<file path="config.mk">
export PLATFORM = asap7
export DESIGN_NAME = sign_packer
export DESIGN_NICKNAME = d
export VERILOG_FILES = /design/src/rtl/hpu_pkg.sv /design/src/rtl/sign_packer.sv
export SDC_FILE = /design/constraint.sdc
export NUM_CORES = 1
export LEC_CHECK = 0
export ABC_AREA = 1
export ABC_CLOCK_PERIOD_IN_PS = 980
export BUFFER_PORTS_ARGS = -buffer_cell BUFx2_ASAP7_75t_R
export CAP_MARGIN = 20
export CORE_ASPECT_RATIO = 1.4
export CORE_MARGIN = 2.5
export CORE_UTILIZATION = 59
export CORNER = WC
export DETAILED_ROUTE_END_ITERATION = 8
export PLACE_DENSITY = 0.88
export RECOVER_POWER = 25
export SYNTH_ARGS = -nofsm -noshare
export SYNTH_HDL_FRONTEND = slang
export SYNTH_SLANG_ARGS = --single-unit
</file>
<file path="constraint.sdc">
# times in ps, capacitances in fF
create_clock -name clk -period 980 [get_ports clk]
set_input_delay 49 -clock clk [delete_from_list [all_inputs] [get_ports clk]]
set_output_delay 49 -clock clk [all_outputs]
set_load 2 [all_outputs]
</file>
<file path="src/rtl/hpu_pkg.sv">
// Shared types and helpers for the HPU bundling datapath.
// Latency: n/a (declarations only).
// Backpressure: n/a.
package hpu_pkg;

    // Sign packer control states.
    typedef enum logic [1:0] {
        IDLE = 2'd0,
        WAIT = 2'd1,
        SEND = 2'd2
    } state_t;

    localparam int WORD_DEFAULT = 32;

    // Width needed to count 0..n-1, never less than one bit.
    function automatic int idx_width(input int n);
        return (n > 1) ? $clog2(n) : 1;
    endfunction

endpackage

</file>
<file path="src/rtl/sign_packer.sv">
// Snapshots the per-lane sign bits on flush and streams them as WORD-bit words.
// Latency: flush accepted at edge t -> first m_valid in cycle t+SETTLE+1, then one word per cycle.
// Backpressure: m_ready low holds m_data/m_last/m_valid; a flush while busy is dropped and latched sticky.
module sign_packer
    import hpu_pkg::*;
#(
    parameter int LANES  = 512,   // must be a multiple of WORD
    parameter int WORD   = WORD_DEFAULT,
    parameter int SETTLE = 3      // must be >= 1
) (
    input  logic             clk,
    input  logic             rst,
    input  logic             flush,
    input  logic [LANES-1:0] sign_vec,
    output logic [WORD-1:0]  m_data,
    output logic             m_valid,
    input  logic             m_ready,
    output logic             m_last,
    output logic             busy,
    output logic             flush_drop
);

    localparam int NWORDS = LANES / WORD;
    localparam int IW     = idx_width(NWORDS);
    // The settle counter only ever holds 0..SETTLE-1.
    localparam int CW     = idx_width(SETTLE);

    localparam logic [IW-1:0] LAST_IDX   = IW'(NWORDS - 1);
    localparam logic [CW-1:0] SETTLE_LD  = CW'(SETTLE - 1);

    state_t                       state;
    state_t                       state_nxt;
    logic   [CW-1:0]              cnt;
    logic   [IW-1:0]              idx;
    // Snapshot viewed as an array of words so word selection is a plain mux on idx.
    logic   [NWORDS-1:0][WORD-1:0] snap;

    logic accept;    // flush taken this cycle, (re)start the settle wait
    logic snap_en;   // settle done, capture sign_vec this cycle
    logic drop;      // flush arrived while a snapshot is in flight
    logic hs;        // word handshake

    assign hs     = m_valid & m_ready;
    assign m_last = (state == SEND) && (idx == LAST_IDX);
    assign m_data = (state == SEND) ? snap[idx] : '0;

    // State register.
    always_ff @(posedge clk) begin
        if (rst) begin
            state <= IDLE;
        end else begin
            state <= state_nxt;
        end
    end

    // Next-state and control decode; a flush on the final handshake chains straight into WAIT.
    always_comb begin
        state_nxt = state;
        m_valid   = 1'b0;
        busy      = 1'b0;
        accept    = 1'b0;
        snap_en   = 1'b0;
        drop      = 1'b0;
        case (state)
            IDLE: begin
                if (flush) begin
                    accept    = 1'b1;
                    state_nxt = WAIT;
                end
            end
            WAIT: begin
                busy = 1'b1;
                drop = flush;
                if (cnt == '0) begin
                    snap_en   = 1'b1;
                    state_nxt = SEND;
                end
            end
            SEND: begin
                busy    = 1'b1;
                m_valid = 1'b1;
                if (m_ready && m_last) begin
                    if (flush) begin
                        accept    = 1'b1;
                        state_nxt = WAIT;
                    end else begin
                        state_nxt = IDLE;
                    end
                end else begin
                    drop = flush;
                end
            end
            default: state_nxt = IDLE;
        endcase
    end

    // Settle counter, snapshot capture, word index and sticky drop flag.
    always_ff @(posedge clk) begin
        if (rst) begin
            cnt        <= '0;
            idx        <= '0;
            snap       <= '0;
            flush_drop <= 1'b0;
        end else begin
            if (accept) begin
                cnt <= SETTLE_LD;
            end else if ((state == WAIT) && (cnt != '0)) begin
                cnt <= cnt - CW'(1);
            end

            if (snap_en) begin
                snap <= sign_vec;
                idx  <= '0;
            end else if (hs) begin
                idx <= m_last ? '0 : idx + IW'(1);
            end

            if (drop) begin
                flush_drop <= 1'b1;
            end
        end
    end

endmodule

</file>
==> results of run 1 <==
==> cell families after synthesis <==
kind of cell    Yosys count  synth area share
simple gates            996             0.187
flops                   521             0.318
compound gates          975             0.234
buf+inv                1363             0.261
==> cells in the mapped netlist <==
| library cell | count |
|---|---|
| OA21x2 | 42 |
| INVx2 | 6 |
| OAI21x1 | 218 |
| AND4x1 | 1 |
| NAND3x2 | 1 |
| AOI21x1 | 135 |
| OR3x1 | 512 |
| NOR3x1 | 3 |
| INVx1 | 520 |
| AND2x2 | 31 |
| NAND2x1 | 153 |
| AO21x1 | 57 |
| BUFx6f | 406 |
| NOR2x2 | 3 |
| INVx3 | 2 |
| OAI22x1 | 5 |
| OA211x2 | 513 |
| BUFx4 | 3 |
| DFFHQNx1 | 521 |
| AND3x1 | 8 |
| NAND3x1 | 19 |
| BUFx3 | 97 |
| NOR2x1 | 261 |
| BUFx5 | 2 |
| BUFx2 | 271 |
| AOI211x1 | 5 |
| NAND2x2 | 4 |
| BUFx12f | 46 |
| BUFx4f | 10 |
==> worst max-delay path, cell delays in order, from the launching register on <==
cell,delay [ps]
DFFHQNx3,177
BUFx5,127
BUFx5,125
NOR2x1,59
OAI21x1,41
AOI21x1,37
OAI21x1,33
NAND2x1,24
BUFx2,39
==> power breakdown <==
part | switching [mW] | total (mW) | leakage (nW) | internal [mW]
registers | 0.0307 | 0.607 | 1390 | 0.575
clock network | 0.184 | 0.378 | 259 | 0.194
logic | 0.159 | 0.323 | 4820 | 0.159
total | 0.374 | 1.31 | 6470 | 0.928
==> area by class of cell <==
type                    count  area [um^2]
fillers                  3255          283
multi-input cells        1971          201
flip-flops and latches    521          152
repair buffers           1581          117
inverters                 528         23.5
clock buffers              41         11.1
well taps                 246         7.17
clock inverters            11         1.56
==> metal layers <==
metal	wire length (um)	track usage
M2	4180	0.287
M3	7470	0.305
M4	2360	0.0565
M5	1060	0.0585
M6	8	0
M7	0	0
==> registers in the layout (all words and copies together), names as in the netlist <==
signal / flops
snap: 512
idx: 4
cnt: 2
state: 2
flush_drop: 1
==> cell usage in the layout (no fill, tap or decap), types with 3 or more instances in the layout <==
cell	netlist	routed
AND2x2	31	31
AND3x1	8	8
AO21x1	57	57
AOI211x1	5	5
AOI21x1	135	135
BUFx10	0	4
BUFx16f	0	27
BUFx2	271	1559
BUFx4f	10	3
BUFx5	2	14
BUFx6f	406	8
BUFx8	0	3
DFFHQNx1	521	517
DFFHQNx3	0	3
INVx1	520	519
INVx2	6	4
INVx3	2	4
INVx5	0	5
INVx6	0	3
NAND2x1	153	153
NAND2x2	4	4
NAND3x1	19	19
NOR2x1	261	262
NOR3x1	3	3
OA211x2	513	513
OA21x2	42	42
OAI21x1	218	218
OAI22x1	5	5
OR3x1	512	512
==> how the worst min path moves through the flow <==
stage / depth (start not counted) / to / slack [ps]
3_5_place_dp: 1 / flush_drop / 79
4_1_cts: 3 / snap[379] / -29
5_1_grt: 4 / snap[143] / -2
3_3_place_gp: 1 / flush_drop / 79
6_report: 4 / snap[284] / 4
2_1_floorplan: 2 / flush_drop / 66
==> metrics.md, run 1 <==
| Metric | Value |
|---|---|
| Per-cell routed wire length | 3.08 um |
| I/O Buffers | 551 |
| Area growth syn-to-layout | 7.47% |
| Min-delay worst type | in2reg |
| Full die area | roughly 1100 um^2 |
| Synth warn | 1 |
| Final hold slack | 3.76 ps |
| Slew @ Worst Pin | approximately 540 ps |
| Top-area cell type share of the netlist area | 0.318 |
| Area of the mapped netlist | 478 um^2 |
| DR DRC count | 0 |
| Pwr Total | 1.31 mW |
| Std-Cell Rows | 123 |
| Post-route cell area | 513 um^2 |
| Via Count | 38263 |
| Worst Clk Skew | 15.3 ps |
| DR vias/cell | 7.81 |
| Final Max Slew Viols | between 200 and 250 |
| PwrDens | 2550 nW/um^2 |
| Antenna cells | 0 |
| Setup Crit Path Kind | reg2out |
| Largest net degree at the start of global routing | 119 |
| R2R cell count | 4 |
| Final setup violation count | 0 |
| Root buf cell | BUFx8 |
| Failing checks | max-slew violations |
| Post-synth net total | ~4400 |
| Final worst setup slack | 72.1 ps |
| Gpl congestion | 0.593 |
| Setup crit start kind | flip-flop |
| Final ANT Viol Nets | 0 |
| Peak supply drop | 0.00150 V |
| Distinct cell type count after synthesis | 29 |
| Fmax | 1100 MHz |
| Clk Latency, worst-skew pair | 147 ps |
| Worst reg2reg endpoint | snap[504] |
| First-pass GRT wire length | 20200 um |
| Place WS | 247 ps |
| Largest cells by area after synthesis | DFFHQNx1, OA211x2, BUFx6f, OR3x1, OAI21x1 |
| R2r startpoint | cnt[0] |
| DP HPWL | 9620 um |
| Final #Nets | 5147 |
| Layout Cells excl Fill | slightly below 5000 |
| Worst reg2reg setup slack | 79 ps |
| CTS tree | done |
| Total gr overflow | 0 |
| Final min period | 908 ps |
| Drt first pass iters | 6 |
| Arr. time, crit path | 859 ps |
| Status | complete, but fails checks |
| Hold Startpoint | sign_vec[284] |
| Initial Util | 0.600 |
| Inserted Clock Buffers | 28 |
| Max cap viols | 0 |
| H-tree Lvls | 1 |
| Util after Layout | 0.645 |
| RSZ-0062 raised after global routing | false |
| DP Area | between 400 and 500 um^2 |
| Synth area leader | DFFHQNx1 |
| Post-Place Cells | just under 4000 |
| Horiz. Die Dim | 29.0 um |
| Core area | about 800 um^2 |
| Number of global-route vias before repair | 33147 |
| Share of layout cells above drive strength 1 | 0.481 |
| Worst Setup SP | idx[0] |
| Final Hold Vio Count | 0 |
| Total negative slack | 0 ps |
| Post-CTS sizing | 0 |
| Initial DRC Count | about 1500 |
| # hold bufs at CTS | 785 |
| Max clock buf depth | 3 |
| Element type at the critical path end | output port |
| Final WL | 15100 um |
| Tcrit/Tclk final | 0.926 |
| Crit path to | m_data[16] |
| Data required, critical path | approximately 930 ps |
| Worst-path maximum fanout | 53 |
| Post-synthesis register bit count | around 520 |
| Die height | 38.7 um |
| Register clock-pin slew on the reported worst setup and hold paths | 28 ps |
| CTS Sinks | 521 |
| GRT Util Overall | 0.145 |
| Setup Fix Bufs, Post-CTS | 0 |
| Register area share after synthesis | 0.318 |
| Slew Limit Headroom | -0.684 |
| LEAKAGE | 6470 nW |
| Syn_area_per_cell | 0.124 um^2 |
| Cells after Synth | 3855 |
| Total I/O pin count | 552 |
Note: power is estimated with default switching activity, not from simulation.
==> run 2: changes to the inputs <==
--- a/config.mk
+++ b/config.mk
@@ -7,14 +7,16 @@
 export LEC_CHECK = 0
 export ABC_AREA = 1
 export ABC_CLOCK_PERIOD_IN_PS = 980
-export BUFFER_PORTS_ARGS = -buffer_cell BUFx2_ASAP7_75t_R
 export CAP_MARGIN = 20
+export CELL_PAD_IN_SITES_DETAIL_PLACEMENT = 0
+export CELL_PAD_IN_SITES_GLOBAL_PLACEMENT = 2
 export CORE_ASPECT_RATIO = 1.4
 export CORE_MARGIN = 2.5
-export CORE_UTILIZATION = 59
+export CORE_UTILIZATION = 44
 export CORNER = WC
 export DETAILED_ROUTE_END_ITERATION = 8
-export PLACE_DENSITY = 0.88
+export DONT_BUFFER_PORTS = 1
+export PLACE_DENSITY = 0.92
 export RECOVER_POWER = 25
 export SYNTH_ARGS = -nofsm -noshare
 export SYNTH_HDL_FRONTEND = slang
==> metrics.md, run 2 (synthesized netlist as in run 1, its figures left out) <==
| Metric | Value |
|---|---|
| DR vias/cell | 7.34 (was 7.81) |
| Max FFs per register | 512 (unchanged) |
| Post-Place Cells | 3424 (was 3863) |
| Regs by FF count | snap x512, idx x4 (unchanged) |
| Min-delay worst type | in2reg (unchanged) |
| Initial Util | 0.446 (was 0.600) |
| Element type at the critical path end | flip-flop (was output port) |
| Share of layout cells above drive strength 1 | 0.481 (about the same) |
| Full die area | 1440 um^2 (was 1120 um^2) |
| Final min period | 911 ps (was 908 ps) |
| Gpl congestion | 0.583 (was 0.593) |
| Total I/O pin count | 552 (unchanged) |
| Peak supply drop | 0.00130 V (was 0.00150 V) |
| Largest net degree at the start of global routing | 121 (was 119) |
| PwrDens | 2640 nW/um^2 (was 2550 nW/um^2) |
| Setup crit start kind | flip-flop (unchanged) |
| Util after Layout | 0.484 (was 0.645) |
| Gr busiest metal | M2 (was M3) |
| Max cap viols | 0 (unchanged) |
| Inserted Clock Buffers | 29 (was 28) |
| Final ANT Viol Nets | 0 (unchanged) |
| Critical Path Most Common Cell | BUFx2 |
| I/O Buffers | 0 (was 551) |
| Horiz. Die Dim | 32.8 um (was 29.0 um) |
| Antenna cells | 0 (unchanged) |
| Die height | 44.0 um (was 38.7 um) |
| Clk Latency, worst-skew pair | 152 ps (was 147 ps) |
| Slew Limit Headroom | -0.878 (was -0.684) |
| CTS tree | done (unchanged) |
| CP max stage delay | 190 ps (was 177 ps) |
| Fillers | 5322 (was 3255) |
| Root buf cell | BUFx8 (unchanged) |
| Per-cell routed wire length | 3.00 um (was 3.08 um) |
| Worst reg2reg setup slack | 69 ps (was 79 ps) |
| Area growth syn-to-layout | 8.57% (was 7.47%) |
| Total gr overflow | 0 (unchanged) |
| Post-route cell area | 519 um^2 (was 513 um^2) |
| Worst Clk Skew | 16.1 ps (was 15.3 ps) |
| Place WS | 278 ps (was 247 ps) |
| Layout Cells excl Fill | 5013 (was 4899) |
| H-tree Lvls | 1 (unchanged) |
| GRT Util Overall | 0.114 (was 0.145) |
| Most common cell after layout, fill and taps aside | BUFx2 (unchanged) |
| DP HPWL | 10500 um (was 9620 um) |
| LEAKAGE | 7140 nW (was 6470 nW) |
| Slew @ Worst Pin | 601 ps (was 539 ps) |
| Status | complete, but fails checks (unchanged) |
| Most frequent cells in the layout | BUFx2, INVx1, DFFHQNx1 (unchanged) |
| Final #Nets | 5148 (was 5147) |
| Failing checks | negative hold slack, max-slew violations (was max-slew violations) |
| Pwr Total | 1.37 mW (was 1.31 mW) |
| Final WL | 15000 um (was 15100 um) |
| Largest Register | snap (unchanged) |
| Number of global-route vias before repair | 28722 (was 33147) |
| Drt first pass iters | 6 (unchanged) |
| Grt M3 use | 0.218 (was 0.305) |
| Max clock buf depth | 3 (unchanged) |
| Setup Crit Path Kind | reg2reg (was reg2out) |
| Final Hold Vio Count | 6 (was 0) |
| Data required, critical path | 1115 ps (was 931 ps) |
| Max stage delay cell, worst path | NOR2x1 (was DFFHQNx3) |
| Initial DRC Count | 1155 (was 1489) |
| Tcrit/Tclk final | 0.930 (was 0.926) |
| CTS Sinks | 521 (unchanged) |
| Fmax | 1100 MHz (about the same) |
| Final worst setup slack | 68.8 ps (was 72.1 ps) |
| RSZ-0062 raised after global routing | false (unchanged) |
| Total negative slack | 0 ps (unchanged) |
| Final Max Slew Viols | 444 (was 212) |
| Worst-path maximum fanout | 103 (was 53) |
| M4 Use GR | 0.0614 (was 0.0565) |
| GR Layer Usage M2 | 0.244 (was 0.287) |
| Final hold slack | -32.8 ps (was 3.76 ps) |
| Core area | 1070 um^2 (was 796 um^2) |
| Final setup violation count | 0 (unchanged) |
| DP Area | 392 um^2 (was 429 um^2) |
| Arr. time, crit path | 1047 ps (was 859 ps) |
| Register clock-pin slew on the reported worst setup and hold paths | 27 ps (was 28 ps) |
| Via Count | 36817 (was 38263) |
| First-pass GRT wire length | 19800 um (was 20200 um) |
| Std-Cell Rows | 143 (was 123) |
| Critical path, cell by cell | NAND2x1, NOR2x1, BUFx2, OA211x2, BUFx2 (was BUFx5, BUFx5, NOR2x1, OAI21x1, AOI21x1, OAI21x1, NAND2x1, BUFx2) |
| DR DRC count | 0 (unchanged) |
-- run 2: changes by cell type in the layout (fill, tap and decap cells not counted), sizes merged --
| cell | change |
|---|---|
| BUF | +4 |
| INV | -2 |
-- run 2: worst paths after layout --
path,from,to,depth (start not counted)
worst min register to register,flush_drop,flush_drop,2
worst min-delay path,sign_vec[474],snap[474],2
worst max register to register,cnt[0],snap[203],5
worst max-delay path,cnt[0],snap[203],5
-- run 2: metal layers --
layer	up-vias	wire [um]
M7	-	0
M1	13819	-
M5	8	543
M6	0	3
M2	19816	5150
M4	322	2170
M3	2852	7160
-- run 2: repair_timing --
| item | CTS | global route |
|---|---|---|
| hold buffers | 697 | 836 |
| endpoints found under the hold margin | 521 | 285 |
| setup buffers | 0 | 0 |
| resized for setup | 0 | 0 |
-- run 2: cell type report --
class	instances	area, um^2	area share
Tap cell	358	10.4	0.0201
Clock buffer	45	13.1	0.0252
Clock inverter	9	1.34	0.00259
Sequential cell	521	152	0.293
Inverter	528	23.5	0.0453
Timing Repair Buffer	1581	117	0.226
Multi-Input combinational cell	1971	201	0.388
-- run 2: worst max-delay path: cells and delay by family (launching register included) --
| family | cells | cell delay, ps |
|---|---|---|
| DFF | 1 | 102 |
| and+or+nand+nor | 2 | 343 |
| AOI/OAI and AO/OA | 1 | 133 |
| buffers and inverters | 2 | 225 |
-- run 2: report_power, final --
| group | leakage, nW | internal (mW) | total (mW) | switching [mW] |
|---|---|---|---|---|
| clock network | 300 | 0.229 | 0.418 | 0.189 |
| registers | 1390 | 0.576 | 0.608 | 0.0307 |
| logic | 5450 | 0.177 | 0.343 | 0.161 |
==> run 3: changes to the inputs <==
--- a/config.mk
+++ b/config.mk
@@ -16,7 +16,7 @@
 export CORNER = WC
 export DETAILED_ROUTE_END_ITERATION = 8
 export DONT_BUFFER_PORTS = 1
-export PLACE_DENSITY = 0.92
+export PLACE_DENSITY = 0.9
 export RECOVER_POWER = 25
 export SYNTH_ARGS = -nofsm -noshare
 export SYNTH_HDL_FRONTEND = slang
==> metrics.md, run 3 (synthesized netlist as in run 1, its figures left out) <==
| Metric | Value |
|---|---|
| Initial Util | 0.446 (unchanged) |
| Setup Crit Path Kind | reg2out (was reg2reg) |
| Max FFs per register | 512 (unchanged) |
| Worst reg2reg setup slack | 98 ps (was 69 ps) |
| Final Hold Vio Count | 6 (unchanged) |
| Worst Clk Skew | 19.5 ps (was 16.1 ps) |
| Full die area | 1440 um^2 (unchanged) |
| Most common cell after layout, fill and taps aside | BUFx2 (unchanged) |
| Initial DRC Count | 958 (was 1155) |
| Critical path, cell by cell | INVx6, NAND2x2, BUFx5, OAI21x1, NOR2x1, AOI21x1, NAND2x1, NAND2x1 (was NAND2x1, NOR2x1, BUFx2, OA211x2, BUFx2) |
| Fmax | 1110 MHz (was 1100 MHz) |
| Gpl congestion | 0.599 (was 0.583) |
| Peak supply drop | 0.00136 V (was 0.00130 V) |
| Core area | 1070 um^2 (unchanged) |
| Final #Nets | 5151 (was 5148) |
| Per-cell routed wire length | 2.94 um (was 3.00 um) |
| Register clock-pin slew on the reported worst setup and hold paths | 26 ps (was 27 ps) |
| Number of global-route vias before repair | 28765 (was 28722) |
| Regs by FF count | snap x512, idx x4 (unchanged) |
| Total gr overflow | 0 (unchanged) |
| Post-CTS sizing | 0 (unchanged) |
| Hold Startpoint | sign_vec[105] (was sign_vec[474]) |
| Max stage delay cell, worst path | DFFHQNx3 (was NOR2x1) |
| Most frequent cells in the layout | BUFx2, INVx1, DFFHQNx1 (unchanged) |
| LEAKAGE | 7130 nW (was 7140 nW) |
| Total negative slack | 0 ps (unchanged) |
| Antenna cells | 0 (unchanged) |
| DR vias/cell | 7.21 (was 7.34) |
| R2r startpoint | cnt[0] (unchanged) |
| Status | complete, but fails checks (unchanged) |
| Worst reg2reg endpoint | snap[202] (was snap[203]) |
| Failing checks | negative hold slack, max-slew violations (unchanged) |
| Worst-path maximum fanout | 49 (was 103) |
| CTS Sinks | 521 (unchanged) |
| Via Count | 36152 (was 36817) |
| Final hold slack | -40.5 ps (was -32.8 ps) |
| Wire length on M2 | 5280 um (was 5150 um) |
| Hold endpoint | snap[105] (was snap[474]) |
| Slew Limit Headroom | -0.682 (was -0.878) |
| Inserted Clock Buffers | 30 (was 29) |
| # hold bufs at CTS | 698 (was 697) |
| Clk Latency, worst-skew pair | 156 ps (was 152 ps) |
| Final setup violation count | 0 (unchanged) |
| Setup Fix Bufs, Post-CTS | 0 (unchanged) |
| Root buf cell | BUFx8 (unchanged) |
| First-pass GRT wire length | 19500 um (was 19800 um) |
| Final ANT Viol Nets | 0 (unchanged) |
| Max cap viols | 0 (unchanged) |
| Min-delay worst type | in2reg (unchanged) |
| Element type at the critical path end | output port (was flip-flop) |
| Critical Path Most Common Cell | NAND2x1 (was BUFx2) |
| DP HPWL | 10300 um (was 10500 um) |
| DP Area | 392 um^2 (about the same) |
| Post-route cell area | 519 um^2 (about the same) |
| PwrDens | 2640 nW/um^2 (about the same) |
| Final Max Slew Viols | 161 (was 444) |
| Min-Delay Path Depth | 2 (unchanged) |
| H-tree Lvls | 1 (unchanged) |
| Drt first pass iters | 4 (was 6) |
| Largest net degree at the start of global routing | 128 (was 121) |
| Std-Cell Rows | 143 (unchanged) |
| I/O Buffers | 0 (unchanged) |
| Tcrit/Tclk final | 0.918 (was 0.930) |
| CTS tree | done (unchanged) |
| Die height | 44.0 um (unchanged) |
| M4 WL | 2060 um (was 2170 um) |
| GRT Util Overall | 0.112 (was 0.114) |
| Final min period | 900 ps (was 911 ps) |
| M3 routed WL | 6910 um (was 7160 um) |
| Arr. time, crit path | 851 ps (was 1047 ps) |
| CP max stage delay | 190 ps (about the same) |
| Horiz. Die Dim | 32.8 um (unchanged) |
| Setup crit start kind | flip-flop (unchanged) |
| RSZ-0062 raised after global routing | false (unchanged) |
| Final WL | 14800 um (was 15000 um) |
| Max clock buf depth | 3 (unchanged) |
| Area growth syn-to-layout | 8.71% (was 8.57%) |
| Share of layout cells above drive strength 1 | 0.482 (was 0.481) |
| Total I/O pin count | 552 (unchanged) |
| DR DRC count | 0 (unchanged) |
| R2R cell count | 8 (was 5) |
| Largest Register | snap (unchanged) |
| Slew @ Worst Pin | 538 ps (was 601 ps) |
| Data required, critical path | 931 ps (was 1115 ps) |
run 3: cell type report:
class	instances	area [um^2]
fill	5356	552
multi-input combinational	1971	201
sequential	521	152
timing repair buffer	1583	117
inverter	528	23.5
clock buffer	46	13.2
tap	358	10.4
clock inverter	10	2.06
run 3: through the flow:
| stage | cells | worst slack, ps | hold slack (ps) | util | power [mW] |
|---|---|---|---|---|---|
| 2_1_floorplan | 3855 | 569 | 65.5 | - | 0.951 |
| 4_1_cts | 4180 | 87.5 | -64.7 | 0.428 | 1.31 |
| 3_3_place_gp | 3426 | 270 | 42.0 | 0.366 | 0.853 |
| 6_report | 5017 | 80.3 | -40.5 | 0.485 | 1.37 |
| 5_1_grt | 5017 | 40.3 | -51.8 | 0.485 | 1.40 |
| 3_5_place_dp | 3426 | 265 | 42.6 | 0.366 | 0.854 |
run 3: routing by layer:
metal,vias up,share of wire,global-route usage
M2,19403,0.36,0.247
M3,2637,0.47,0.213
M6,0,0,0
M1,13826,-,-
M7,-,0,0
M4,284,0.14,0.0608
M5,2,0.034,0.0302
run 3: critical path, delay by kind of cell, from the launching register on:
| kind | cells | cell delay, ps |
|---|---|---|
| buffers and inverters | 2 | 205 |
| and+or+nand+nor | 4 | 181 |
| AOI/OAI and AO/OA | 2 | 63 |
| DFF | 1 | 190 |
run 3: worst max-delay path by stage:
stage | startpoint | to | slack, ps | cells past startpoint
6_report | idx[1] | m_data[16] | 80 | 8
5_1_grt | idx[1] | m_data[16] | 40 | 8
4_1_cts | idx[1] | m_data[16] | 87 | 8
3_5_place_dp | idx[1] | m_data[16] | 265 | 8
3_3_place_gp | idx[1] | m_data[16] | 270 | 8
2_1_floorplan | state[1] | m_data[15] | 569 | 8
run 3: report_power, final:
group	total, mW	switching [mW]	leakage [nW]	internal [mW]
clock	0.423	0.191	305	0.232
sequential	0.607	0.0297	1390	0.576
combinational	0.342	0.161	5440	0.175
